This run uses the ASAP7 PDK with modified .lib files. The gates' delay, capacitance and power values were changed, so the results differ from those of the original ASAP7. The other PDK files (.lef, .gds, wire RC) are unchanged.

==> src/rtl/mdu_pkg.sv <==
// Shared definitions for the iterative multiply/divide unit (mul_div_unit):
// opcode encodings, FSM state type, default widths and the divide-by-zero
// LO constant. Optional build macro used by the unit: MDU_DIVZERO_FLAG_EN.
package mdu_pkg;

  localparam int unsigned MDU_WIDTH = 32;
  localparam int unsigned MDU_CNT_W = 5;

  // MDUopcode encodings; bit 1 selects divide, bit 0 selects signed.
  localparam logic [1:0] MDU_MULTU = 2'b00;
  localparam logic [1:0] MDU_MULT  = 2'b01;
  localparam logic [1:0] MDU_DIVU  = 2'b10;
  localparam logic [1:0] MDU_DIV   = 2'b11;

  typedef enum logic [1:0] {
    ST_IDLE = 2'd0,
    ST_RUN  = 2'd1,
    ST_FIX  = 2'd2
  } state_t;

  // LO value produced by a divide with a zero divisor.
  localparam logic [MDU_WIDTH-1:0] DIVZ_LO = '1;

endpackage

==> src/rtl/mdu_if.sv <==
// Handshake/operand/result bundle between EX-stage control and the MDU.
// master: control side (drives start/opcode/operands/moves, reads status).
// slave : the MDU itself.
// Signals: start, MDUopcode[1:0], rega, regb, mthi, mtlo, wdata (to MDU);
//          busy, done, hi, lo (from MDU); divzero when MDU_DIVZERO_FLAG_EN.
interface mdu_if;
  import mdu_pkg::*;

  logic                 start;
  logic [1:0]           MDUopcode;
  logic [MDU_WIDTH-1:0] rega;
  logic [MDU_WIDTH-1:0] regb;
  logic                 mthi;
  logic                 mtlo;
  logic [MDU_WIDTH-1:0] wdata;
  logic                 busy;
  logic                 done;
  logic [MDU_WIDTH-1:0] hi;
  logic [MDU_WIDTH-1:0] lo;
`ifdef MDU_DIVZERO_FLAG_EN
  logic                 divzero;

  modport master (
    output start, MDUopcode, rega, regb, mthi, mtlo, wdata,
    input  busy, done, hi, lo, divzero
  );
  modport slave (
    input  start, MDUopcode, rega, regb, mthi, mtlo, wdata,
    output busy, done, hi, lo, divzero
  );
`else
  modport master (
    output start, MDUopcode, rega, regb, mthi, mtlo, wdata,
    input  busy, done, hi, lo
  );
  modport slave (
    input  start, MDUopcode, rega, regb, mthi, mtlo, wdata,
    output busy, done, hi, lo
  );
`endif

endinterface

==> src/rtl/mdu_sign_fix.sv <==
// Combinational conditional two's-complement.
// wide=1 : negate the full 2W-bit value when neg_lo (signed product).
// wide=0 : negate upper half when neg_hi and lower half when neg_lo
//          independently (remainder/quotient, or operand abs at launch).
// Ports: val (in, 2W), wide, neg_hi, neg_lo (in), res_c (out, 2W, comb).
module mdu_sign_fix #(
  parameter int unsigned W = 32
) (
  input  logic [2*W-1:0] val,
  input  logic           wide,
  input  logic           neg_hi,
  input  logic           neg_lo,
  output logic [2*W-1:0] res_c
);

  always_comb begin
    res_c = val;
    if (wide) begin
      if (neg_lo) res_c = -val;
    end else begin
      if (neg_hi) res_c[2*W-1:W] = -val[2*W-1:W];
      if (neg_lo) res_c[W-1:0]   = -val[W-1:0];
    end
  end

endmodule

==> src/rtl/mul_div_unit.sv <==
// Iterative 32-bit multiply/divide unit owning the HI/LO registers.
// MULT/MULTU: shift-add over {acc,mplr}; DIV/DIVU: restoring shift-subtract
// over {rem,quo}; WIDTH iterations then one sign fix-up cycle.
// Ports: CLK, Reset (sync, active-high), bus (mdu_if.slave).
// Build macro MDU_DIVZERO_FLAG_EN: adds bus.divzero and lets a divide by
// zero bypass the iteration phase (IDLE -> FIX).
module mul_div_unit
  import mdu_pkg::*;
#(
  parameter int unsigned WIDTH = MDU_WIDTH,
  parameter int unsigned CNT_W = MDU_CNT_W
) (
  input  logic CLK,
  input  logic Reset,
  mdu_if.slave bus
);

  localparam int unsigned W2 = 2 * WIDTH;

  state_t           state, state_nxt;
  logic [CNT_W-1:0] cnt, cnt_nxt;
  logic [W2-1:0]    hl, hl_nxt;
  logic [WIDTH-1:0] opb, opb_nxt;
  logic [WIDTH-1:0] hi_q, hi_nxt;
  logic [WIDTH-1:0] lo_q, lo_nxt;
  logic             is_div, is_div_nxt;
  logic             neg_hi, neg_hi_nxt;
  logic             neg_lo, neg_lo_nxt;
  logic             dz, dz_nxt;
  logic             busy_q, busy_nxt;
  logic             done_q, done_nxt;
`ifdef MDU_DIVZERO_FLAG_EN
  logic             divzero_q, divzero_nxt;
`endif

  logic             sgn_op;
  logic             launch_dz;
  logic [W2-1:0]    abs_ab_c;
  logic [W2-1:0]    res_c;
  logic [WIDTH:0]   mul_sum;
  logic [W2-1:0]    mul_step;
  logic [WIDTH:0]   rem_ext;
  logic [WIDTH+1:0] div_diff;
  logic [W2-1:0]    div_step;

  assign sgn_op    = bus.MDUopcode[0];
  assign launch_dz = bus.MDUopcode[1] & (bus.regb == '0);

  // Operand magnitudes at launch: {|rega|, |regb|} for signed ops, raw otherwise.
  mdu_sign_fix #(.W(WIDTH)) u_abs (
    .val   ({bus.rega, bus.regb}),
    .wide  (1'b0),
    .neg_hi(sgn_op & bus.rega[WIDTH-1]),
    .neg_lo(sgn_op & bus.regb[WIDTH-1]),
    .res_c (abs_ab_c)
  );

  // Result sign fix-up: whole product for multiply, rem/quo halves for divide.
  mdu_sign_fix #(.W(WIDTH)) u_res (
    .val   (hl),
    .wide  (~is_div),
    .neg_hi(neg_hi),
    .neg_lo(neg_lo),
    .res_c (res_c)
  );

  // One shift-add step; the carry out of acc lands in the top bit.
  assign mul_sum  = {1'b0, hl[W2-1:WIDTH]} + (hl[0] ? {1'b0, opb} : '0);
  assign mul_step = {mul_sum, hl[WIDTH-1:1]};

  // One restoring step; rem_ext can reach WIDTH+1 bits, so subtract with a guard bit.
  assign rem_ext  = {hl[W2-1:WIDTH], hl[WIDTH-1]};
  assign div_diff = {1'b0, rem_ext} - {2'b00, opb};
  assign div_step = div_diff[WIDTH+1] ? {rem_ext[WIDTH-1:0], hl[WIDTH-2:0], 1'b0}
                                      : {div_diff[WIDTH-1:0], hl[WIDTH-2:0], 1'b1};

  // Next-state and datapath next values.
  always_comb begin
    state_nxt  = state;
    cnt_nxt    = cnt;
    hl_nxt     = hl;
    opb_nxt    = opb;
    hi_nxt     = hi_q;
    lo_nxt     = lo_q;
    is_div_nxt = is_div;
    neg_hi_nxt = neg_hi;
    neg_lo_nxt = neg_lo;
    dz_nxt     = dz;
    busy_nxt   = busy_q;
    done_nxt   = 1'b0;
`ifdef MDU_DIVZERO_FLAG_EN
    divzero_nxt = 1'b0;
`endif

    // Moves to HI/LO only land while idle; a same-edge launch still takes them.
    if (!busy_q) begin
      if (bus.mthi) hi_nxt = bus.wdata;
      if (bus.mtlo) lo_nxt = bus.wdata;
    end

    case (state)
      ST_IDLE: begin
        if (bus.start) begin
          is_div_nxt = bus.MDUopcode[1];
          neg_hi_nxt = sgn_op & bus.rega[WIDTH-1];
          neg_lo_nxt = sgn_op & (bus.rega[WIDTH-1] ^ bus.regb[WIDTH-1]);
          dz_nxt     = launch_dz;
          opb_nxt    = abs_ab_c[WIDTH-1:0];
          hl_nxt     = {WIDTH'(0), abs_ab_c[W2-1:WIDTH]};
          cnt_nxt    = '0;
          busy_nxt   = 1'b1;
          state_nxt  = ST_RUN;
`ifdef MDU_DIVZERO_FLAG_EN
          // Skip iterating: park |rega| where the remainder would end up.
          if (launch_dz) begin
            hl_nxt    = {abs_ab_c[W2-1:WIDTH], WIDTH'(0)};
            state_nxt = ST_FIX;
          end
`endif
        end
      end
      ST_RUN: begin
        hl_nxt  = is_div ? div_step : mul_step;
        cnt_nxt = cnt + CNT_W'(1);
        if (cnt == CNT_W'(WIDTH - 1)) state_nxt = ST_FIX;
      end
      ST_FIX: begin
        hi_nxt    = res_c[W2-1:WIDTH];
        lo_nxt    = dz ? DIVZ_LO : res_c[WIDTH-1:0];
        done_nxt  = 1'b1;
        busy_nxt  = 1'b0;
        state_nxt = ST_IDLE;
`ifdef MDU_DIVZERO_FLAG_EN
        divzero_nxt = dz;
`endif
      end
      default: state_nxt = ST_IDLE;
    endcase
  end

  // State register.
  always_ff @(posedge CLK) begin
    if (Reset) state <= ST_IDLE;
    else       state <= state_nxt;
  end

  // Datapath and output registers.
  always_ff @(posedge CLK) begin
    if (Reset) begin
      cnt    <= '0;
      hl     <= '0;
      opb    <= '0;
      hi_q   <= '0;
      lo_q   <= '0;
      is_div <= 1'b0;
      neg_hi <= 1'b0;
      neg_lo <= 1'b0;
      dz     <= 1'b0;
      busy_q <= 1'b0;
      done_q <= 1'b0;
`ifdef MDU_DIVZERO_FLAG_EN
      divzero_q <= 1'b0;
`endif
    end else begin
      cnt    <= cnt_nxt;
      hl     <= hl_nxt;
      opb    <= opb_nxt;
      hi_q   <= hi_nxt;
      lo_q   <= lo_nxt;
      is_div <= is_div_nxt;
      neg_hi <= neg_hi_nxt;
      neg_lo <= neg_lo_nxt;
      dz     <= dz_nxt;
      busy_q <= busy_nxt;
      done_q <= done_nxt;
`ifdef MDU_DIVZERO_FLAG_EN
      divzero_q <= divzero_nxt;
`endif
    end
  end

  assign bus.busy = busy_q;
  assign bus.done = done_q;
  assign bus.hi   = hi_q;
  assign bus.lo   = lo_q;
`ifdef MDU_DIVZERO_FLAG_EN
  assign bus.divzero = divzero_q;
`endif

endmodule
==> src/flat_wrapper.sv <==
// flat-port wrapper written by rule: the top's interface ports become plain ports
module mul_div_unit_flat import mdu_pkg::*;
#(
  parameter int unsigned WIDTH = MDU_WIDTH,
  parameter int unsigned CNT_W = MDU_CNT_W
)
  (CLK, Reset, bus_start, bus_MDUopcode, bus_rega, bus_regb, bus_mthi, bus_mtlo, bus_wdata, bus_busy, bus_done, bus_hi, bus_lo);
  mdu_if bus_i ();
  input  logic CLK;
  input  logic Reset;
  input wire logic [$bits(bus_i.start)-1:0] bus_start;
  input wire logic [$bits(bus_i.MDUopcode)-1:0] bus_MDUopcode;
  input wire logic [$bits(bus_i.rega)-1:0] bus_rega;
  input wire logic [$bits(bus_i.regb)-1:0] bus_regb;
  input wire logic [$bits(bus_i.mthi)-1:0] bus_mthi;
  input wire logic [$bits(bus_i.mtlo)-1:0] bus_mtlo;
  input wire logic [$bits(bus_i.wdata)-1:0] bus_wdata;
  output wire logic [$bits(bus_i.busy)-1:0] bus_busy;
  output wire logic [$bits(bus_i.done)-1:0] bus_done;
  output wire logic [$bits(bus_i.hi)-1:0] bus_hi;
  output wire logic [$bits(bus_i.lo)-1:0] bus_lo;
  assign bus_i.start = bus_start;
  assign bus_i.MDUopcode = bus_MDUopcode;
  assign bus_i.rega = bus_rega;
  assign bus_i.regb = bus_regb;
  assign bus_i.mthi = bus_mthi;
  assign bus_i.mtlo = bus_mtlo;
  assign bus_i.wdata = bus_wdata;
  assign bus_busy = bus_i.busy;
  assign bus_done = bus_i.done;
  assign bus_hi = bus_i.hi;
  assign bus_lo = bus_i.lo;
  mul_div_unit #(.WIDTH(WIDTH), .CNT_W(CNT_W)) u_core (.CLK(CLK), .Reset(Reset), .bus(bus_i));
endmodule
==> config.mk <==
export PLATFORM = asap7
export DESIGN_NAME = mul_div_unit_flat
export DESIGN_NICKNAME = d
export VERILOG_FILES = /design/src/rtl/mdu_pkg.sv /design/src/rtl/mdu_if.sv /design/src/rtl/mdu_sign_fix.sv /design/src/rtl/mul_div_unit.sv /design/src/flat_wrapper.sv
export SDC_FILE = /design/constraint.sdc
export NUM_CORES = 1
export LEC_CHECK = 0
export BC_NLDM_LIB_FILES = /design/modified/asap7sc7p5t_AO_RVT_FF_nldm_211120.lib /design/modified/asap7sc7p5t_INVBUF_RVT_FF_nldm_220122.lib /design/modified/asap7sc7p5t_OA_RVT_FF_nldm_211120.lib /design/modified/asap7sc7p5t_SIMPLE_RVT_FF_nldm_211120.lib /design/modified/asap7sc7p5t_SEQ_RVT_FF_nldm_220123.lib
export BUFFER_PORTS_ARGS = -buffer_cell BUFx2_ASAP7_75t_R
export CORE_ASPECT_RATIO = 0.8
export CORE_MARGIN = 1
export CORE_UTILIZATION = 40
export CORNER = BC
export DETAILED_ROUTE_END_ITERATION = 8
export PLACE_DENSITY = 0.65
export SLEW_MARGIN = 20
export SYNTH_ARGS = -nofsm -noshare
export SYNTH_HDL_FRONTEND = slang
export SYNTH_SLANG_ARGS = --single-unit
==> constraint.sdc <==
# times in ps, capacitances in fF
create_clock -name CLK -period 905 [get_ports CLK]
set_input_delay 45.25 -clock CLK [delete_from_list [all_inputs] [get_ports CLK]]
set_output_delay 45.25 -clock CLK [all_outputs]
set_load 5 [all_outputs]
==> asap7_excerpts/config.mk <==
# From asap7/config.mk (excerpt)
# A value set with ?= is a default, which the design's own settings replace.
export DONT_USE_CELLS          = *x1p*_ASAP7* *xp*_ASAP7*
export DONT_USE_CELLS          += SDF* ICG*
export PLACE_DENSITY ?= 0.60
export MIN_ROUTING_LAYER       ?= M2
export MIN_CLK_ROUTING_LAYER   ?= M4
export MAX_ROUTING_LAYER       ?= M7
==> asap7_excerpts/tech.lef <==
# From asap7/lef/asap7_tech_1x_201209.lef (excerpt)
LAYER M1
  TYPE ROUTING ;
  DIRECTION VERTICAL ;
  PITCH 0.036 ;
  WIDTH 0.018 ;
END M1
LAYER M2
  TYPE ROUTING ;
  DIRECTION HORIZONTAL ;
  WIDTH 0.018 ;
  PITCH 0.045 0.036 ;
END M2
LAYER M3
  TYPE ROUTING ;
  DIRECTION VERTICAL ;
  PITCH 0.036 ;
  WIDTH 0.018 ;
END M3
LAYER M4
  TYPE ROUTING ;
  DIRECTION HORIZONTAL ;
  PITCH 0.048 ;
  WIDTH 0.024 ;
END M4
LAYER M5
  TYPE ROUTING ;
  DIRECTION VERTICAL ;
  PITCH 0.048 ;
  WIDTH 0.024 ;
END M5
LAYER M6
  TYPE ROUTING ;
  DIRECTION HORIZONTAL ;
  PITCH 0.064 ;
  WIDTH 0.032 ;
END M6
LAYER M7
  TYPE ROUTING ;
  DIRECTION VERTICAL ;
  PITCH 0.064 ;
  WIDTH 0.032 ;
  TYPE ROUTING ;
  DIRECTION VERTICAL ;
END M7
# From asap7/lef/asap7sc7p5t_28_R_1x_220121a.lef (excerpt)
SITE asap7sc7p5t
  CLASS CORE ;
  SIZE 0.054 BY 0.270 ;
END asap7sc7p5t
==> asap7_excerpts/setRC.tcl <==
# From asap7/setRC.tcl (excerpt)
# Resistance in kohm and capacitance in fF, per um of wire. Final timing uses extracted values instead.
set_layer_rc -layer M2 -resistance 4.62311E-02 -capacitance 1.84542E-01
set_layer_rc -layer M3 -resistance 3.63251E-02 -capacitance 1.53955E-01
set_layer_rc -layer M4 -resistance 2.03083E-02 -capacitance 1.89434E-01
set_layer_rc -layer M5 -resistance 1.93005E-02 -capacitance 1.71593E-01
set_layer_rc -layer M6 -resistance 1.18619E-02 -capacitance 1.76146E-01
set_layer_rc -layer M7 -resistance 1.25311E-02 -capacitance 1.47030E-01
set_wire_rc -signal -resistance 3.23151E-02 -capacitance 1.73323E-01
set_wire_rc -clock -resistance 5.13971E-02 -capacitance 1.44549E-01
==> asap7_excerpts/modified/cells.lib <==
/* Modified .lib (not the original ASAP7 values) */
/* Excerpt of the modified library that the flow read. It holds, for a selection of cell families,
   the type with the most instances after synthesis of the first run. It also covers part of the
   worst setup path after layout of the first run. Delay tables are given for some arcs of that
   path, cut to the rows and columns near its slews and loads. Where several tables fit an arc's
   edges, the slowest sets its delay; tables that set no delay on this path are left out. Further
   tables are examples, with their first few index points only. All files have the units and
   conditions of the first. Other cells, attributes and tables are omitted. */
/* /design/modified/asap7sc7p5t_AO_RVT_FF_nldm_211120.lib (modified) */
library (asap7sc7p5t_AO_RVT_FF_nldm_211120) {
  delay_model : table_lookup;
  capacitive_load_unit (1,ff);
  leakage_power_unit : "1pW";
  time_unit : "1ps";
  voltage_unit : "1V";
  nom_voltage : 0.77;
  lu_table_template (delay_template_7x7_x1) {
    variable_1 : input_net_transition;
    variable_2 : total_output_net_capacitance;
  }
  power_lut_template (power_template_7x7_x1) {
    variable_1 : input_transition_time;
    variable_2 : total_output_net_capacitance;
  }
  cell (AO21x1_ASAP7_75t_R) {
    area : 0.08748;
    leakage_power () {
      value : 82.0151;
    }
    pin (Y) {
      direction : output;
      function : "(A1 * A2) + (B)";
      max_capacitance : 46.08;
      internal_power () {
        related_pin : "B";
        when : "(!A1 * !A2)";
        rise_power (power_template_7x7_x1) {
          index_1 ("5, 10");
          index_2 ("0.72, 1.44");
          values ( \
            "0.117089, 0.122598", \
            "0.111467, 0.116" \
          );
        }
      }
    }
    pin (A1) {
      direction : input;
      capacitance : 0.607608;
      rise_capacitance : 0.607608;
      fall_capacitance : 0.599365;
    }
    pin (A2) {
      direction : input;
      capacitance : 0.62149;
      rise_capacitance : 0.62149;
      fall_capacitance : 0.621321;
    }
    pin (B) {
      direction : input;
      capacitance : 0.621774;
      rise_capacitance : 0.614282;
      fall_capacitance : 0.621774;
    }
  }
  cell (AO221x1_ASAP7_75t_R) {
    area : 0.1458;
    pin (Y) {
      direction : output;
      function : "(A1 * A2) + (B1 * B2) + (C)";
      max_capacitance : 46.08;
      timing () {
        related_pin : "B2";
        timing_sense : positive_unate;
        timing_type : combinational;
        when : "(A1 * !A2 * B1 * !C)";
        cell_rise (delay_template_7x7_x1) {
          index_1 ("10, 20, 40");
          index_2 ("1.44, 2.88");
          values ( \
            "27.1448, 33.1192", \
            "29.4766, 35.4979", \
            "33.1154, 39.2069" \
          );
        }
      }
    }
    pin (A1) {
      direction : input;
      capacitance : 0.51391;
      rise_capacitance : 0.506542;
      fall_capacitance : 0.51391;
    }
    pin (A2) {
      direction : input;
      capacitance : 0.480408;
      rise_capacitance : 0.477621;
      fall_capacitance : 0.480408;
    }
    pin (B1) {
      direction : input;
      capacitance : 0.559026;
      rise_capacitance : 0.559013;
      fall_capacitance : 0.559026;
    }
    pin (B2) {
      direction : input;
      capacitance : 0.526834;
      rise_capacitance : 0.526834;
      fall_capacitance : 0.521861;
    }
    pin (C) {
      direction : input;
      capacitance : 0.523724;
      rise_capacitance : 0.516154;
      fall_capacitance : 0.523724;
    }
  }
}
/* /design/modified/asap7sc7p5t_INVBUF_RVT_FF_nldm_220122.lib (modified) */
library (asap7sc7p5t_INVBUF_RVT_FF_nldm_211120) {
  lu_table_template (delay_template_7x7_x1) {
    variable_1 : input_net_transition;
    variable_2 : total_output_net_capacitance;
  }
  cell (BUFx2_ASAP7_75t_R) {
    area : 0.0729;
    leakage_power () {
      value : 130.468;
    }
    pin (Y) {
      direction : output;
      function : "A";
      max_capacitance : 92.16;
    }
    pin (A) {
      direction : input;
      capacitance : 0.542419;
      rise_capacitance : 0.542419;
      fall_capacitance : 0.542104;
    }
  }
  cell (BUFx3_ASAP7_75t_R) {
    area : 0.08748;
    pin (Y) {
      direction : output;
      function : "A";
      max_capacitance : 92.16;
      timing () {
        related_pin : "A";
        timing_sense : positive_unate;
        timing_type : combinational;
        cell_rise (delay_template_7x7_x1) {
          index_1 ("40, 80");
          index_2 ("23.04, 46.08");
          values ( \
            "53.9358, 81.7017", \
            "60.5866, 88.3589" \
          );
        }
      }
    }
    pin (A) {
      direction : input;
      capacitance : 0.651902;
      rise_capacitance : 0.651764;
      fall_capacitance : 0.651902;
    }
  }
  cell (INVx1_ASAP7_75t_R) {
    area : 0.04374;
    leakage_power () {
      value : 36.8563;
    }
    pin (Y) {
      direction : output;
      function : "!A";
      max_capacitance : 46.08;
      timing () {
        related_pin : "A";
        timing_sense : negative_unate;
        timing_type : combinational;
        cell_rise (delay_template_7x7_x1) {
          index_1 ("5, 10");
          index_2 ("0.72, 1.44");
          values ( \
            "8.2369, 11.3689", \
            "10.5809, 14.0359" \
          );
        }
      }
    }
    pin (A) {
      direction : input;
      capacitance : 0.69739;
      rise_capacitance : 0.697352;
      fall_capacitance : 0.69739;
    }
  }
}
/* /design/modified/asap7sc7p5t_OA_RVT_FF_nldm_211120.lib (modified) */
library (asap7sc7p5t_OA_RVT_FF_nldm_211120) {
  lu_table_template (delay_template_7x7_x1) {
    variable_1 : input_net_transition;
    variable_2 : total_output_net_capacitance;
  }
  cell (OA21x2_ASAP7_75t_R) {
    area : 0.10206;
    leakage_power () {
      value : 126.681;
    }
    pin (Y) {
      direction : output;
      function : "(A1 * B) + (A2 * B)";
      max_capacitance : 92.16;
    }
    pin (A1) {
      direction : input;
      capacitance : 0.785313;
      rise_capacitance : 0.774852;
      fall_capacitance : 0.785313;
    }
    pin (A2) {
      direction : input;
      capacitance : 0.823582;
      rise_capacitance : 0.823582;
      fall_capacitance : 0.823495;
    }
    pin (B) {
      direction : input;
      capacitance : 0.808128;
      rise_capacitance : 0.808128;
      fall_capacitance : 0.79915;
    }
  }
  cell (OA33x2_ASAP7_75t_R) {
    area : 0.1458;
    pin (Y) {
      direction : output;
      function : "(A1 * B1) + (A1 * B2) + (A1 * B3) + (A2 * B1) + (A2 * B2) + (A2 * B3) + (A3 * B1) + (A3 * B2) + (A3 * B3)";
      max_capacitance : 92.16;
      timing () {
        related_pin : "B2";
        timing_sense : positive_unate;
        timing_type : combinational;
        when : "(A1 * !A2 * !A3 * !B1 * !B3)";
        cell_fall (delay_template_7x7_x1) {
          index_1 ("5, 10");
          index_2 ("1.44, 2.88");
          values ( \
            "39.6125, 44.698", \
            "41.1594, 46.2459" \
          );
        }
      }
    }
    pin (A1) {
      direction : input;
      capacitance : 0.734734;
      rise_capacitance : 0.733582;
      fall_capacitance : 0.734734;
    }
    pin (A2) {
      direction : input;
      capacitance : 0.697747;
      rise_capacitance : 0.69614;
      fall_capacitance : 0.697747;
    }
    pin (A3) {
      direction : input;
      capacitance : 0.779198;
      rise_capacitance : 0.779198;
      fall_capacitance : 0.770076;
    }
    pin (B1) {
      direction : input;
      capacitance : 0.778303;
      rise_capacitance : 0.768698;
      fall_capacitance : 0.778303;
    }
    pin (B2) {
      direction : input;
      capacitance : 0.753633;
      rise_capacitance : 0.743949;
      fall_capacitance : 0.753633;
    }
    pin (B3) {
      direction : input;
      capacitance : 0.824083;
      rise_capacitance : 0.824083;
      fall_capacitance : 0.823686;
    }
  }
}
/* /design/modified/asap7sc7p5t_SIMPLE_RVT_FF_nldm_211120.lib (modified) */
library (asap7sc7p5t_SIMPLE_RVT_FF_nldm_250407) {
  lu_table_template (delay_template_7x7) {
    variable_1 : input_net_transition;
    variable_2 : total_output_net_capacitance;
  }
  power_lut_template (power_template_7x7) {
    variable_1 : input_transition_time;
    variable_2 : total_output_net_capacitance;
  }
  cell (AND2x2_ASAP7_75t_R) {
    area : 0.08748;
    cell_leakage_power : 85.9061;
    leakage_power () {
      value : 85.9061;
    }
    pin (Y) {
      direction : output;
      function : "(A * B)";
      max_capacitance : 92.16;
    }
    pin (A) {
      direction : input;
      capacitance : 0.627735;
      rise_capacitance : 0.627735;
      fall_capacitance : 0.615202;
    }
    pin (B) {
      direction : input;
      capacitance : 0.640482;
      rise_capacitance : 0.639514;
      fall_capacitance : 0.640482;
    }
  }
  cell (AND4x1_ASAP7_75t_R) {
    area : 0.10206;
    pin (Y) {
      direction : output;
      function : "(A * B * C * D)";
      max_capacitance : 46.08;
      timing () {
        related_pin : "A";
        timing_sense : positive_unate;
        timing_type : combinational;
        cell_rise (delay_template_7x7) {
          index_1 ("20, 40");
          index_2 ("0.72, 1.44");
          values ( \
            "29.8459, 33.6067", \
            "34.803, 38.6349" \
          );
        }
      }
    }
    pin (A) {
      direction : input;
      capacitance : 0.729925;
      rise_capacitance : 0.728591;
      fall_capacitance : 0.729925;
    }
    pin (B) {
      direction : input;
      capacitance : 0.681383;
      rise_capacitance : 0.681383;
      fall_capacitance : 0.669681;
    }
    pin (C) {
      direction : input;
      capacitance : 0.679443;
      rise_capacitance : 0.679443;
      fall_capacitance : 0.666702;
    }
    pin (D) {
      direction : input;
      capacitance : 0.699362;
      rise_capacitance : 0.699362;
      fall_capacitance : 0.685811;
    }
  }
  cell (MAJx2_ASAP7_75t_R) {
    area : 0.13122;
    cell_leakage_power : 117.821;
    leakage_power () {
      value : 117.821;
    }
    pin (Y) {
      direction : output;
      function : "(A * B) + (A * C) + (B * C)";
      max_capacitance : 92.16;
      timing () {
        related_pin : "A";
        timing_sense : positive_unate;
        timing_type : combinational;
        cell_rise (delay_template_7x7) {
          index_1 ("5, 10, 20");
          index_2 ("1.44, 2.88");
          values ( \
            "17.0807, 19.7233", \
            "18.5652, 21.2038", \
            "21.5018, 24.1325" \
          );
        }
      }
    }
    pin (A) {
      direction : input;
      capacitance : 0.600681;
      rise_capacitance : 0.600681;
      fall_capacitance : 0.600403;
    }
    pin (B) {
      direction : input;
      capacitance : 1.13814;
      rise_capacitance : 1.12808;
      fall_capacitance : 1.13814;
    }
    pin (C) {
      direction : input;
      capacitance : 0.980125;
      rise_capacitance : 0.977804;
      fall_capacitance : 0.980125;
    }
  }
  cell (NAND2x1_ASAP7_75t_R) {
    area : 0.08748;
    cell_leakage_power : 76.6739;
    leakage_power () {
      value : 76.6739;
    }
    pin (Y) {
      direction : output;
      function : "(!A) + (!B)";
      max_capacitance : 46.08;
      timing () {
        related_pin : "B";
        timing_sense : negative_unate;
        timing_type : combinational;
        cell_rise (delay_template_7x7) {
          index_1 ("20, 40, 80");
          index_2 ("0.72, 1.44, 2.88");
          values ( \
            "17.7818, 22.7268, 30.5587", \
            "23.5936, 30.0723, 40.3541", \
            "32.3018, 40.8325, 54.311" \
          );
        }
      }
    }
    pin (A) {
      direction : input;
      capacitance : 1.19767;
      rise_capacitance : 1.19767;
      fall_capacitance : 1.16029;
    }
    pin (B) {
      direction : input;
      capacitance : 1.19941;
      rise_capacitance : 1.19762;
      fall_capacitance : 1.19941;
    }
  }
  cell (NOR2x1_ASAP7_75t_R) {
    area : 0.08748;
    cell_leakage_power : 40.3682;
    leakage_power () {
      value : 40.3682;
    }
    pin (Y) {
      direction : output;
      function : "(!A * !B)";
      max_capacitance : 46.08;
      timing () {
        related_pin : "A";
        timing_sense : negative_unate;
        timing_type : combinational;
        cell_fall (delay_template_7x7) {
          index_1 ("40, 80, 160");
          index_2 ("0.72, 1.44");
          values ( \
            "20.0993, 24.4582", \
            "26.1898, 31.7895", \
            "34.5645, 41.8" \
          );
        }
      }
    }
    pin (A) {
      direction : input;
      capacitance : 1.39448;
      rise_capacitance : 1.34752;
      fall_capacitance : 1.39448;
    }
    pin (B) {
      direction : input;
      capacitance : 1.41336;
      rise_capacitance : 1.41336;
      fall_capacitance : 1.41085;
    }
  }
  cell (OR3x1_ASAP7_75t_R) {
    area : 0.08748;
    cell_leakage_power : 88.8242;
    leakage_power () {
      value : 88.8242;
    }
    pin (Y) {
      direction : output;
      function : "(A) + (B) + (C)";
      max_capacitance : 46.08;
      timing () {
        related_pin : "A";
        timing_sense : positive_unate;
        timing_type : combinational;
        cell_rise (delay_template_7x7) {
          index_1 ("5, 10");
          index_2 ("0.72, 1.44");
          values ( \
            "10.6845, 12.9107", \
            "12.1897, 14.4187" \
          );
        }
      }
    }
    pin (A) {
      direction : input;
      capacitance : 0.679843;
      rise_capacitance : 0.679843;
      fall_capacitance : 0.678566;
    }
    pin (B) {
      direction : input;
      capacitance : 0.637714;
      rise_capacitance : 0.625518;
      fall_capacitance : 0.637714;
    }
    pin (C) {
      direction : input;
      capacitance : 0.672119;
      rise_capacitance : 0.65849;
      fall_capacitance : 0.672119;
    }
  }
  cell (XNOR2x2_ASAP7_75t_R) {
    area : 0.16038;
    cell_leakage_power : 206.849;
    leakage_power () {
      value : 206.849;
    }
    pin (Y) {
      direction : output;
      function : "(A * B) + (!A * !B)";
      max_capacitance : 92.16;
      timing () {
        related_pin : "B";
        timing_sense : non_unate;
        timing_type : combinational;
        cell_rise (delay_template_7x7) {
          index_1 ("20, 40, 80");
          index_2 ("2.88, 5.76, 11.52");
          values ( \
            "27.1799, 31.3313, 39.2264", \
            "30.856, 35.0096, 42.9052", \
            "36.1732, 40.3274, 48.227" \
          );
        }
      }
      internal_power () {
        related_pin : "B";
        rise_power (power_template_7x7) {
          index_1 ("5, 10, 20");
          index_2 ("1.44, 2.88");
          values ( \
            "0.999383, 1.01515", \
            "0.989836, 1.00466", \
            "0.984048, 0.999172" \
          );
        }
      }
    }
    pin (A) {
      direction : input;
      capacitance : 1.16882;
      rise_capacitance : 1.1619;
      fall_capacitance : 1.16882;
    }
    pin (B) {
      direction : input;
      capacitance : 1.09549;
      rise_capacitance : 1.09549;
      fall_capacitance : 0.991674;
    }
  }
}
/* /design/modified/asap7sc7p5t_SEQ_RVT_FF_nldm_220123.lib (modified) */
library (asap7sc7p5t_SEQ_RVT_FF_nldm_220123) {
  lu_table_template (delay_template_7x7) {
    variable_1 : input_net_transition;
    variable_2 : total_output_net_capacitance;
  }
  power_lut_template (passive_power_template_7x1) {
    variable_1 : input_transition_time;
  }
  cell (DFFHQNx1_ASAP7_75t_R) {
    area : 0.2916;
    leakage_power () {
      value : 201.935;
    }
    pin (QN) {
      direction : output;
      function : "IQN";
      max_capacitance : 46.08;
    }
    pin (CLK) {
      direction : input;
      capacitance : 0.51679;
      rise_capacitance : 0.512275;
      fall_capacitance : 0.51679;
      internal_power () {
        when : "(!D * !QN)";
        fall_power (passive_power_template_7x1) {
          index_1 ("5, 10, 20");
          values ( \
            "0.642345, 0.63716, 0.632546" \
          );
        }
      }
    }
    pin (D) {
      direction : input;
      capacitance : 0.615136;
      rise_capacitance : 0.615136;
      fall_capacitance : 0.613063;
    }
    ff (IQN,IQNN) {
      clocked_on : "CLK";
      next_state : "!D";
    }
  }
  cell (DFFHQNx3_ASAP7_75t_R) {
    area : 0.32076;
    pin (QN) {
      direction : output;
      function : "IQN";
      max_capacitance : 92.16;
      timing () {
        related_pin : "CLK";
        timing_sense : non_unate;
        timing_type : rising_edge;
        cell_rise (delay_template_7x7) {
          index_1 ("5, 10, 20, 40");
          index_2 ("5.76, 11.52, 23.04");
          values ( \
            "59.6054, 68.8674, 83.5764", \
            "61.401, 70.6378, 85.3307", \
            "64.3444, 73.6001, 88.3269", \
            "68.643, 77.9017, 92.6247" \
          );
        }
      }
    }
    pin (CLK) {
      direction : input;
      capacitance : 0.516952;
      rise_capacitance : 0.512832;
      fall_capacitance : 0.516952;
    }
    pin (D) {
      direction : input;
      capacitance : 0.615425;
      rise_capacitance : 0.615425;
      fall_capacitance : 0.613321;
    }
    ff (IQN,IQNN) {
      clocked_on : "CLK";
      next_state : "!D";
    }
  }
}
The following results are with the modified .lib, not the original.
; ---- Cells and area after synthesis of the first run, for the excerpt's cell types
[synth_cells_by_type]
columns = lib_cell, count, total_area_um2
row1 = AO21x1, 221, 19.333
row2 = XNOR2x2, 209, 33.519
row3 = BUFx2, 179, 13.049
row4 = DFFHQNx1, 173, 50.447
row5 = INVx1, 163, 7.130
row6 = AND2x2, 155, 13.559
row7 = OA21x2, 136, 13.880
row8 = OR3x1, 108, 9.448
row9 = NAND2x1, 99, 8.661
row10 = NOR2x1, 76, 6.648
row11 = AO221x1, 56, 8.165
row12 = AND4x1, 46, 4.695
row13 = MAJx2, 29, 3.805
row14 = BUFx3, 12, 1.050
row15 = OA33x2, 2, 0.292
row16 = other types (40), 642, 76.108
row17 = total, 2306, 269.788

; ---- Cell delays on the worst setup path of the routed design of the first run
; With extracted wires. A load is pins plus wire; the timer also models wire resistance, so a delay can differ from the table's value at that load.
[layout_launch]
path_type = reg-to-reg
launch_clk_at_ps = 82.9
[layout_arcs]
columns = lib_cell, arc, edges, wire_delay_in_ps, input_slew_ps, fanout, load_cap_fF, arc_delay_ps
row1 = DFFHQNx3, CLK->QN, rise->rise, 0.0, 16.4, 16, 18.24, 79.9
row2 = BUFx16f, A->Y, rise->rise, 3.5, 63.3, 34, 39.49, 41.0
row3 = BUFx16f, A->Y, rise->rise, 8.3, 43.0, 30, 32.54, 35.1
row4 = BUFx3, A->Y, rise->rise, 10.5, 44.0, 27, 36.42, 61.8
row5 = NOR2x1, A->Y, rise->fall, 17.4, 124.5, 1, 1.16, 34.8
row6 = XNOR2x2, B->Y, fall->rise, 0.1, 40.7, 4, 4.60, 33.2
row7 = AND2x2, B->Y, rise->rise, 0.4, 20.3, 3, 2.69, 27.3
row8 = AND2x2, A->Y, rise->rise, 0.1, 16.2, 4, 3.01, 25.4
row9 = AND4x1, D->Y, rise->rise, 0.1, 17.3, 2, 1.59, 34.3
row10 = AND4x1, A->Y, rise->rise, 0.2, 21.1, 1, 0.69, 30.0
row11 = AO221x1, B2->Y, rise->rise, 0.1, 13.9, 1, 1.64, 28.8
row12 = XNOR2x2, A->Y, rise->fall, 0.2, 21.0, 1, 0.93, 28.0
row13 = OA33x2, B2->Y, fall->fall, 0.1, 7.4, 1, 1.39, 40.1
row14 = NAND2x1, B->Y, fall->rise, 0.2, 23.7, 1, 0.69, 18.7
[layout_path_end]
arrival_ps = 642.4
required_time_ps = 973.1
path_slack_ps = 330.7

The following results are with the modified .lib, not the original.
==> results.cfg, run 1 <==
[clocking]
clock_latency_ps = 87
cts_hold_buf = 25
cts_max_path_buffers = 2
cts-root-buf = BUFx8
cts_tree = done
clock-sinks = 173
cts_inserted_buffers = 17
cts.repair.resized = 0
htreeDepth = 4
post-cts-setup-buffer-count = 0
clk_pin_slew_ps = 17

[setup_path]
timing.rr.end = u_core.hl[62]$_SDFFE_PP0P_
rr_startpoint = u_core.hl[0]$_SDFFE_PP0P_
crit_arrival_ps = 642
end_kind = flop
cp-start-kind = flop
critPathCapture = u_core.hl[62]$_SDFFE_PP0P_
startpoint = u_core.hl[0]$_SDFFE_PP0P_
reg2reg_slack_ps = 331
cp_data_required_time_ps = 973
worst-path-max-fanout = 34
ff2ff_path_depth = 13
path_class = flop to flop

[timing]
tightestPinTransition_ps = 255
min_period_over_period = 0.635
fin_ws_ps = 331
whs_ps = 4.10
setup_violations = 0
max_freq_mhz = 1740
tns_ps = 0
period_needed_ps = 574
hold_viol_final = 0
fin_skew_ps = 8.17
relSlewSlack = 0.203
maxSlewViolCount = 0
rsz0062_at_grt = no

[finish]
syn_to_final_growth_pct = 5.67
finalNonFillerCells = 2557
fillers = 3339
multiInputGateArea_um2 = 195
ff_latch_area_um2 = 50.5
layout.nets = 2436
drive_above_1_share = 0.458
n_antenna_cell = 0

[routing]
wirelength_mm = 7.92
antenna_left = 0
vias_per_cell = 9.07
via_count = 23191
post_drt_wl_per_cell_um = 3.10
route.detailed.drc = 0
drtIter0Drc = 681
firstDrtPassIters = 5

[pwr]
ir_drop_uv = 2020
p_per_area_nw_per_um2 = 3830
finalPower_mw = 1.09
p_leak_nw = 237

[floorplan]
chipWidth_um = 31.0
dieArea_um2 = 783
fp.dieH_um = 25.2
core_area_um2 = 666
ioPinCount = 169
start_util = 0.405
rows = 85

[placement]
gp_congestion = 0.632
numPortBuffers = 168
post-dp-hpwl_mm = 5.98
place_inst = 2495
pre_cts_ws_ps = 333

[synthesis]
ys_seq_elements = 173
synth_cell_types = 55
yosys.area_share.adder = 0.0156
yosys.area_share.xor_xnor = 0.145
synth-simple-area-share = 0.255
synth_compound_area_frac = 0.308
syn-num-nets = 2411
async_flop_share = 0
ys.warnings.count = 1
syn_area_per_cell_um2 = 0.117
synth_area_um2 = 270
yosysSeqAreaShare = 0.187
synth_comb_area_leader = compound AO/OA/AOI/OAI gates
syn_inst = 2306
synth-main-ff-cell = DFFHQNx1

[grt]
grt_pass1_vias = 19713
grt_use_m4 = 0.0407
grt_use_m2 = 0.297
grt_max_degree = 79
grt_overflow_total = 0
busiest_layer = M2
grt_pass1_wl_mm = 11.5
track_usage = 0.118
use_m3 = 0.211

[worst_hold_path]
hp-class = primary input to flop

[outcome]
status = finished, final reports clean

[run]
max-cap-violations = 0
==> per-stage QoR <==
step           cell area (um2)  utilization
2_1_floorplan              270            -
3_3_place_gp               273        0.411
3_5_place_dp               274        0.411
4_1_cts                    284        0.427
5_1_grt                    285        0.428
6_report                   285        0.428
==> worst max-delay path, stage by stage, from the launching register on <==
cell and delay [ps]:
DFFHQNx3 80, BUFx16f 41, BUFx16f 35, BUFx3 62
NOR2x1 35, XNOR2x2 33, AND2x2 27, AND2x2 25
AND4x1 34, AND4x1 30, AO221x1 29, XNOR2x2 28
OA33x2 40, NAND2x1 19
==> cell type report <==
class | count | share of cell area
multi-input cells | 1751 | 0.685
flip-flops and latches | 173 | 0.177
clock buffers | 17 | 0.0186
clock inverters | 15 | 0.0117
inverters | 176 | 0.0280
repair buffers | 212 | 0.0580
well taps | 213 | 0.0218
==> flip-flops by register name, summed over array words and instances (netlist names), 2 cells and up <==
register / count
u_core.bus.hi: 32
u_core.opb: 32
u_core.cnt: 5
u_core.hl: 64
u_core.bus.lo: 32
u_core.state: 2
==> logic make-up after synthesis <==
family / Yosys count
fa+ha+maj: 31
xor+xnor: 243
compound gates: 726
buf+inv: 382
simple gates: 751
flops: 173
==> layer usage <==
| metal | wire [um] | vias up |
|---|---|---|
| M1 | - | 8246 |
| M2 | 3150 | 12685 |
| M3 | 3480 | 2024 |
| M4 | 1060 | 230 |
| M5 | 230 | 4 |
| M6 | 0 | 2 |
| M7 | 0 | - |
==> synth_stat cells, types with 2 or more instances <==
master / instances / share of area
AOI211x1: 14 / 0.0091
OR5x1: 19 / 0.0082
AND5x1: 15 / 0.0065
OAI21x1: 31 / 0.013
BUFx2: 179 / 0.048
OR3x1: 108 / 0.035
BUFx6f: 9 / 0.0049
AO22x1: 17 / 0.0083
AO21x1: 221 / 0.072
NAND3x1: 3 / 0.0018
XOR2x2: 32 / 0.019
AO221x1: 56 / 0.030
AO32x1: 30 / 0.013
AO222x2: 15 / 0.0097
INVx1: 163 / 0.026
OA33x2: 2 / 0.0011
NOR2x1: 76 / 0.025
AOI21x1: 49 / 0.021
AND3x1: 101 / 0.033
AND2x2: 155 / 0.050
OA31x2: 13 / 0.011
NAND2x1: 99 / 0.032
OR2x2: 87 / 0.028
AO211x2: 2 / 0.0017
BUFx3: 12 / 0.0039
BUFx4f: 5 / 0.0022
AOI221x1: 3 / 0.0023
OA22x2: 10 / 0.0054
OAI22x1: 11 / 0.0059
FAx1: 2 / 0.0015
OR4x1: 32 / 0.012
DFFHQNx1: 173 / 0.19
AND4x1: 46 / 0.017
XNOR2x2: 209 / 0.12
NOR3x1: 5 / 0.0030
OA222x2: 3 / 0.0019
AO31x2: 4 / 0.0035
INVx2: 11 / 0.0024
MAJx2: 29 / 0.014
OA21x2: 136 / 0.051
OA211x2: 104 / 0.045
XNOR2x1: 2 / 0.0013
==> power by group <==
part	internal, mW	switching (mW)
logic	0.205	0.225
registers	0.277	0.0500
clock network	0.180	0.155
total	0.662	0.430
==> placed cells by master (no fill, tap or decap), drive strengths merged, types with 13 or more instances in the layout <==
cell and instances:
AND2 156, AND3 102, AND4 46, AND5 15, AO21 222, AO22 17
AO221 57, AO222 15, AO32 30, AOI21 49, AOI211 14, BUF 229
DFFHQN 173, INV 183, MAJ 29, NAND2 100, NOR2 76, OA21 136
OA211 104, OA31 13, OAI21 31, OR2 87, OR3 108, OR4 33
OR5 19, XNOR2 211, XOR2 32
==> worst min path at each step <==
stage	startpoint	to	slack [ps]	cells past startpoint
6_report	bus_regb[20]	u_core.opb[20]$_SDFFE_PP0P_	4	4
4_1_cts	bus_rega[13]	u_core.hl[13]$_SDFFE_PP0P_	0.1	4
3_3_place_gp	u_core.cnt[2]$_SDFFE_PP0P_	u_core.cnt[2]$_SDFFE_PP0P_	51	1
2_1_floorplan	u_core.cnt[2]$_SDFFE_PP0P_	u_core.cnt[2]$_SDFFE_PP0P_	49	1
5_1_grt	bus_rega[25]	u_core.hl[25]$_SDFFE_PP0P_	0.07	4
3_5_place_dp	u_core.cnt[2]$_SDFFE_PP0P_	u_core.cnt[2]$_SDFFE_PP0P_	51	1
Power figures use the tool's default switching activity.
==> inputs of run 2 (changes only) <==
- PLACE_DENSITY: 0.65 -> 0.67
- clock period: 905 -> 486 ps (I/O delays scaled with it)
The following results are with the modified .lib, not the original.
==> run 2 against run 1 <==
Clock power increased by 91%. Final cell count is 8.2% higher. Design area rose by 6.0%. Critical endpoint unchanged. Largest cell class unchanged. Largest power group unchanged.
==> results.cfg, run 2 (synthesis gave the netlist of run 1 again) <==
[outcome]
status = finished, final reports clean

[pwr]
cellInternalPower_mw = 1.27
finalPower_mw = 2.09
swShare = 0.393
ir_drop_uv = 4070
p_per_area_nw_per_um2 = 6920
p_leak_nw = 260
p_clk_frac = 0.306
comb_power_share = 0.420
pwr-share-seq = 0.274
net-switching-power_mw = 0.822

[floorplan]
chipWidth_um = 31.0
ioPinCount = 169
core_area_um2 = 666
dieArea_um2 = 783
rows = 85
fp.dieH_um = 25.2
start_util = 0.405

[routing]
wl_m2_mm = 3.09
route.m4.wl_mm = 1.14
post_drt_wl_per_cell_um = 2.92
route.detailed.drc = 0
wl_m3_mm = 3.57
wirelength_mm = 8.07
via_count = 23963
drtIter0Drc = 670
antenna_left = 0
vias_per_cell = 8.66
firstDrtPassIters = 6

[placement]
post-dp-hpwl_mm = 6.22
gp_congestion = 0.641
place_inst = 2600
numPortBuffers = 168

[finish]
syn_to_final_growth_pct = 12.0
mostFrequentLayoutCell = BUFx2
largest_reg_flops = 64
layout.nets = 2645
n_antenna_cell = 0
finalNonFillerCells = 2766
drive_above_1_share = 0.503
mostFrequentLayoutCells = BUFx2, AO21x1, XNOR2x2
top_register = u_core.hl

[grt]
grt_pass1_wl_mm = 11.8
grt_pass1_vias = 20695
track_usage = 0.121
grt_overflow_total = 0
grt_max_degree = 67

[clocking]
post-cts-setup-buffer-count = 0
clock_latency_ps = 87
cts.repair.resized = 0
clk_pin_slew_ps = 17
cts-root-buf = BUFx8
cts_inserted_buffers = 17
clock-sinks = 173
htreeDepth = 4
cts_max_path_buffers = 2
cts_tree = done

[worst_hold_path]
hp-class = primary input to flop

[setup_path]
cp_data_required_time_ps = 553
reg2reg_slack_ps = 12
worst-path-max-fanout = 29
cp-start-kind = flop
crit_arrival_ps = 541
end_kind = flop
path_class = flop to flop

[run]
max-cap-violations = 0

[timing]
setup_violations = 0
period_needed_ps = 474
hold_viol_final = 0
max_freq_mhz = 2110
rsz0062_at_grt = no
min_period_over_period = 0.976
fin_skew_ps = 8.44
maxSlewViolCount = 0
tightestPinTransition_ps = 231
relSlewSlack = 0.278
run 2: critical path, cell delays in order (launching register included):
cell,delay [ps]
DFFHQNx3,59
BUFx6f,30
BUFx6f,38
NOR2x1,30
XNOR2x2,31
AND2x2,26
AND2x2,27
AND4x1,36
AND4x1,31
AO221x1,31
XNOR2x2,29
OA33x2,40
NAND2x1,19
run 2: power groups by stage:
stage / sequential [mW] / combinational, mW / clock (mW)
final: 0.573 / 0.880 / 0.639
after global routing: 0.575 / 0.905 / 0.660
after CTS: 0.572 / 0.869 / 0.642
after detailed placement: 0.588 / 0.840 / 0
after global placement: 0.588 / 0.835 / 0
after floorplan: 0.557 / 0.737 / 0
run 2: final timing paths:
path	to	cells after the start	start
worst min register to register	u_core.cnt[2]$_SDFFE_PP0P_	1	u_core.cnt[2]$_SDFFE_PP0P_
worst max register to register	u_core.hl[62]$_SDFFE_PP0P_	12	u_core.hl[0]$_SDFFE_PP0P_
worst max-delay path	u_core.hl[62]$_SDFFE_PP0P_	12	u_core.hl[0]$_SDFFE_PP0P_
worst min-delay path	u_core.bus.hi[9]$_SDFFE_PP0P_	4	bus_wdata[9]
run 2: final cells by class:
cell class / count / area [um2]
clock buffers: 17 / 5.31
clock inverters: 15 / 4.10
fillers: 3313 / 363
inverters: 176 / 7.99
multi-input cells: 1751 / 195
flip-flops and latches: 173 / 50.5
well taps: 213 / 6.21
repair buffers: 421 / 32.8
run 2: per-stage QoR:
| stage | hold slack (ps) | setup TNS (ps) | area, um2 | util | setup WS (ps) |
|---|---|---|---|---|---|
| finish | 4.86 | 0 | 302 | 0.454 | 11.8 |
| global route | 0.643 | 0 | 302 | 0.454 | 3.55 |
| CTS | 0.272 | 0 | 302 | 0.454 | 15.8 |
| detailed placement | 51.3 | 0 | 283 | 0.425 | 29.4 |
| global placement | 51.2 | 0 | 283 | 0.425 | 28.5 |
| floorplan | 37.5 | -101 | 271 | - | -25.8 |
run 2: layer usage:
layer,global-route usage,part of all wire
M2,0.301,0.38
M3,0.222,0.44
M4,0.0346,0.14
M5,0.0302,0.031
M6,0.00382,0.0012
M7,0,0.00025
run 2: what timing repair did:
item                                    CTS  global route
endpoints found under the hold margin    94             0
hold buffers                            134             0
endpoints found under the setup margin    0             0
==> inputs of run 3 (changes only) <==
- PLACE_DENSITY: 0.67 -> 0.6
- SYNTH_HIERARCHICAL: unset -> 1
- SYNTH_MINIMUM_KEEP_SIZE: unset -> 0
The following results are with the modified .lib, not the original.
==> run 3 against run 2 <==
Fmax down 1.1%. Combinational power down 2%. Non-clock buffer count down 71. Critical path type unchanged. Worst hold slack better by 4.5 ps.
==> results.cfg, run 3 <==
[outcome]
status = finished, final reports clean

[synthesis]
yosys.area.top_type = DFFHQNx1
yosysMostFrequentCell = AO21x1
ys_seq_elements = 173
async_flop_share = 0
yosys.area_share.xor_xnor = 0.157
synth_area_um2 = 278
yosys.area_share.adder = 0.0236
synth-simple-area-share = 0.287
synth_compound_area_frac = 0.259
syn_area_per_cell_um2 = 0.115
ys_top_cells_by_count = AO21x1, INVx1, NAND2x1
synth-main-ff-cell = DFFHQNx1
yosysTopAreaCellShare = 0.181
synth_cell_types = 51
syn_inst = 2415
synth_comb_area_leader = simple AND/OR/NAND/NOR gates
yosysSeqAreaShare = 0.181
ys.warnings.count = 35
synth.area.top_cells = DFFHQNx1, XNOR2x2, AO21x1, NAND2x1, OA21x2

[setup_path]
crit_chain = BUFx3 > OR4x1 > OA211x2 > OA21x2 > OA31x2 > OAI22x1 > AOI22x1 > OA22x2 > OA211x2 > OA22x2 > XNOR2x2 > AO222x2
timing.rr.end = u_core/hl[56]$_SDFFE_PP0P_
cp_slowest_cell = DFFHQNx3
cp-start-kind = flop
reg2reg_slack_ps = 6
crit_arrival_ps = 558
crit_family = compound AO/OA/AOI/OAI gates
end_kind = flop
ff2ff_path_depth = 12
rr_startpoint = u_core/hl[0]$_SDFFE_PP0P_
cpPeakStageDelay_ps = 65
cp_data_required_time_ps = 564
path_class = flop to flop
worst-path-max-fanout = 6
cp_num_buf_inv = 1

[finish]
finalNonFillerCells = 2820
layout.nets = 2694
mostFrequentLayoutCells = BUFx2, AO21x1, INVx1, NAND2x1, XNOR2x2
n_antenna_cell = 0
fillers = 3594
mostFrequentLayoutCell = BUFx2
drive_above_1_share = 0.491
top_register = u_core/hl
syn_to_final_growth_pct = 9.82
largest_reg_flops = 64
postLayoutCoreUtil = 0.442
design_area_um2 = 306

[clocking]
clk_pin_slew_ps = 16
clock_latency_ps = 85
cts_inserted_buffers = 17
cts_tree = done
clock-sinks = 173
cts-root-buf = BUFx8
htreeDepth = 4
cts_max_path_buffers = 2

[floorplan]
dieArea_um2 = 806
chipWidth_um = 31.5
start_util = 0.403
core_area_um2 = 691
fp.dieH_um = 25.6
ioPinCount = 169
rows = 87

[grt]
grt_pass1_vias = 20480
grt_use_m2 = 0.313
use_m3 = 0.208
track_usage = 0.120
busiest_layer = M2
grt_max_degree = 85
grt_pass1_wl_mm = 12.1
grt_use_m4 = 0.0521
grt_overflow_total = 0

[timing]
setup_violations = 0
fin_skew_ps = 6.81
max_freq_mhz = 2080
tightestPinTransition_ps = 190
tns_ps = 0
min_period_over_period = 0.987
rsz0062_at_grt = yes
maxSlewViolCount = 0
whs_ps = 9.37
hold_viol_final = 0
period_needed_ps = 480
relSlewSlack = 0.405

[routing]
post_drt_wl_per_cell_um = 2.94
wirelength_mm = 8.29
via_count = 23927
route.detailed.drc = 0
drtIter0Drc = 721
firstDrtPassIters = 4
antenna_left = 0
vias_per_cell = 8.48

[placement]
place_inst = 2735
post-dp-hpwl_mm = 6.51
gp_congestion = 0.633
place_area_um2 = 294
numPortBuffers = 168

[pwr]
ir_drop_uv = 3130
p_per_area_nw_per_um2 = 6650
p_leak_nw = 280

[run]
max-cap-violations = 0

[worst_hold_path]
hold_path_end = u_core/bus.hi[11]$_SDFFE_PP0P_
hold_depth = 4
hp-class = primary input to flop
hold_start = bus_wdata[11]
==> run 3: cell types whose count changed after synthesis, moves of 19 or more <==
cell     previous run  this run
AND2x2            155       116
AND3x1            101        73
AND4x1             46         5
AO21x1            221       202
AOI21x1            49        27
INVx1             163       194
NAND2x1            99       191
NOR2x1             76        48
OA21x2            136       156
OR3x1             108       140
OR4x1              32       100
OR5x1              19        51
XNOR2x2           209       173
XOR2x2             32        89
==> run 3: cell families after synthesis <==
group                      after synthesis
other                                    1
xor gates and xnor gates               272
DFF                                    173
adders and majority gates               49
and+or+nand+nor                        860
AOI/OAI and AO/OA                      650
buffers and inverters                  410
==> run 3: layer usage <==
| layer | up-vias | wire, um |
|---|---|---|
| M1 | 8812 | - |
| M2 | 13125 | 3470 |
| M3 | 1862 | 3500 |
| M4 | 128 | 1200 |
| M5 | 0 | 114 |
| M6 | 0 | 0 |
| M7 | - | 0 |
==> run 3: area by class of cell <==
type / count / area (um2) / share of cell area
clock buffer: 19 / 5.50 / 0.0180
clock inverter: 13 / 2.30 / 0.00754
inverter: 213 / 9.84 / 0.0322
multi-input combinational: 1831 / 202 / 0.662
sequential: 173 / 50.5 / 0.165
tap: 218 / 6.36 / 0.0208
tie: 3 / 0.131 / 0.000429
timing repair buffer: 350 / 28.8 / 0.0941
==> run 3: where the power goes <==
group	switching (mW)	total [mW]	internal [mW]
clock	0.267	0.601	0.334
sequential	0.0488	0.568	0.519
combinational	0.459	0.863	0.404
==> run 3: worst max-delay path by stage <==
stage / start / end / slack [ps] / cells after the start
floorplan: u_core/hl[0]$_SDFFE_PP0P_ / u_core/hl[57]$_SDFFE_PP0P_ / -93 / 20
global placement: u_core/hl[0]$_SDFFE_PP0P_ / u_core/hl[61]$_SDFFE_PP0P_ / 9 / 13
detailed placement: u_core/hl[0]$_SDFFE_PP0P_ / u_core/hl[57]$_SDFFE_PP0P_ / 4 / 13
CTS: u_core/hl[0]$_SDFFE_PP0P_ / u_core/hl[57]$_SDFFE_PP0P_ / 0.2 / 13
global route: u_core/hl[0]$_SDFFE_PP0P_ / u_core/hl[57]$_SDFFE_PP0P_ / -2 / 14
finish: u_core/hl[0]$_SDFFE_PP0P_ / u_core/hl[56]$_SDFFE_PP0P_ / 6 / 12
==> run 3: stage by stage <==
step	total power, mW	worst slack [ps]
finish	2.03	6.33
global placement	1.42	8.78
CTS	2.03	0.199
detailed placement	1.42	3.61
floorplan	1.28	-92.9
global route	2.09	-1.79
==> run 3: worst reg2reg max path: cells and delay by family (launching register included) <==
family	cells	stage delay, ps
AOI/OAI and AO/OA	9	333
buffers and inverters	1	27
and+or+nand+nor	1	28
DFF	1	65
xor gates and xnor gates	1	20
==> run 3: timing repair <==
item,4_1_cts,5_1_grt
hold buffers,46,0
gates resized for setup,0,4
endpoints found under the hold margin,76,0
setup buffers,0,6
setup endpoints to repair,0,7
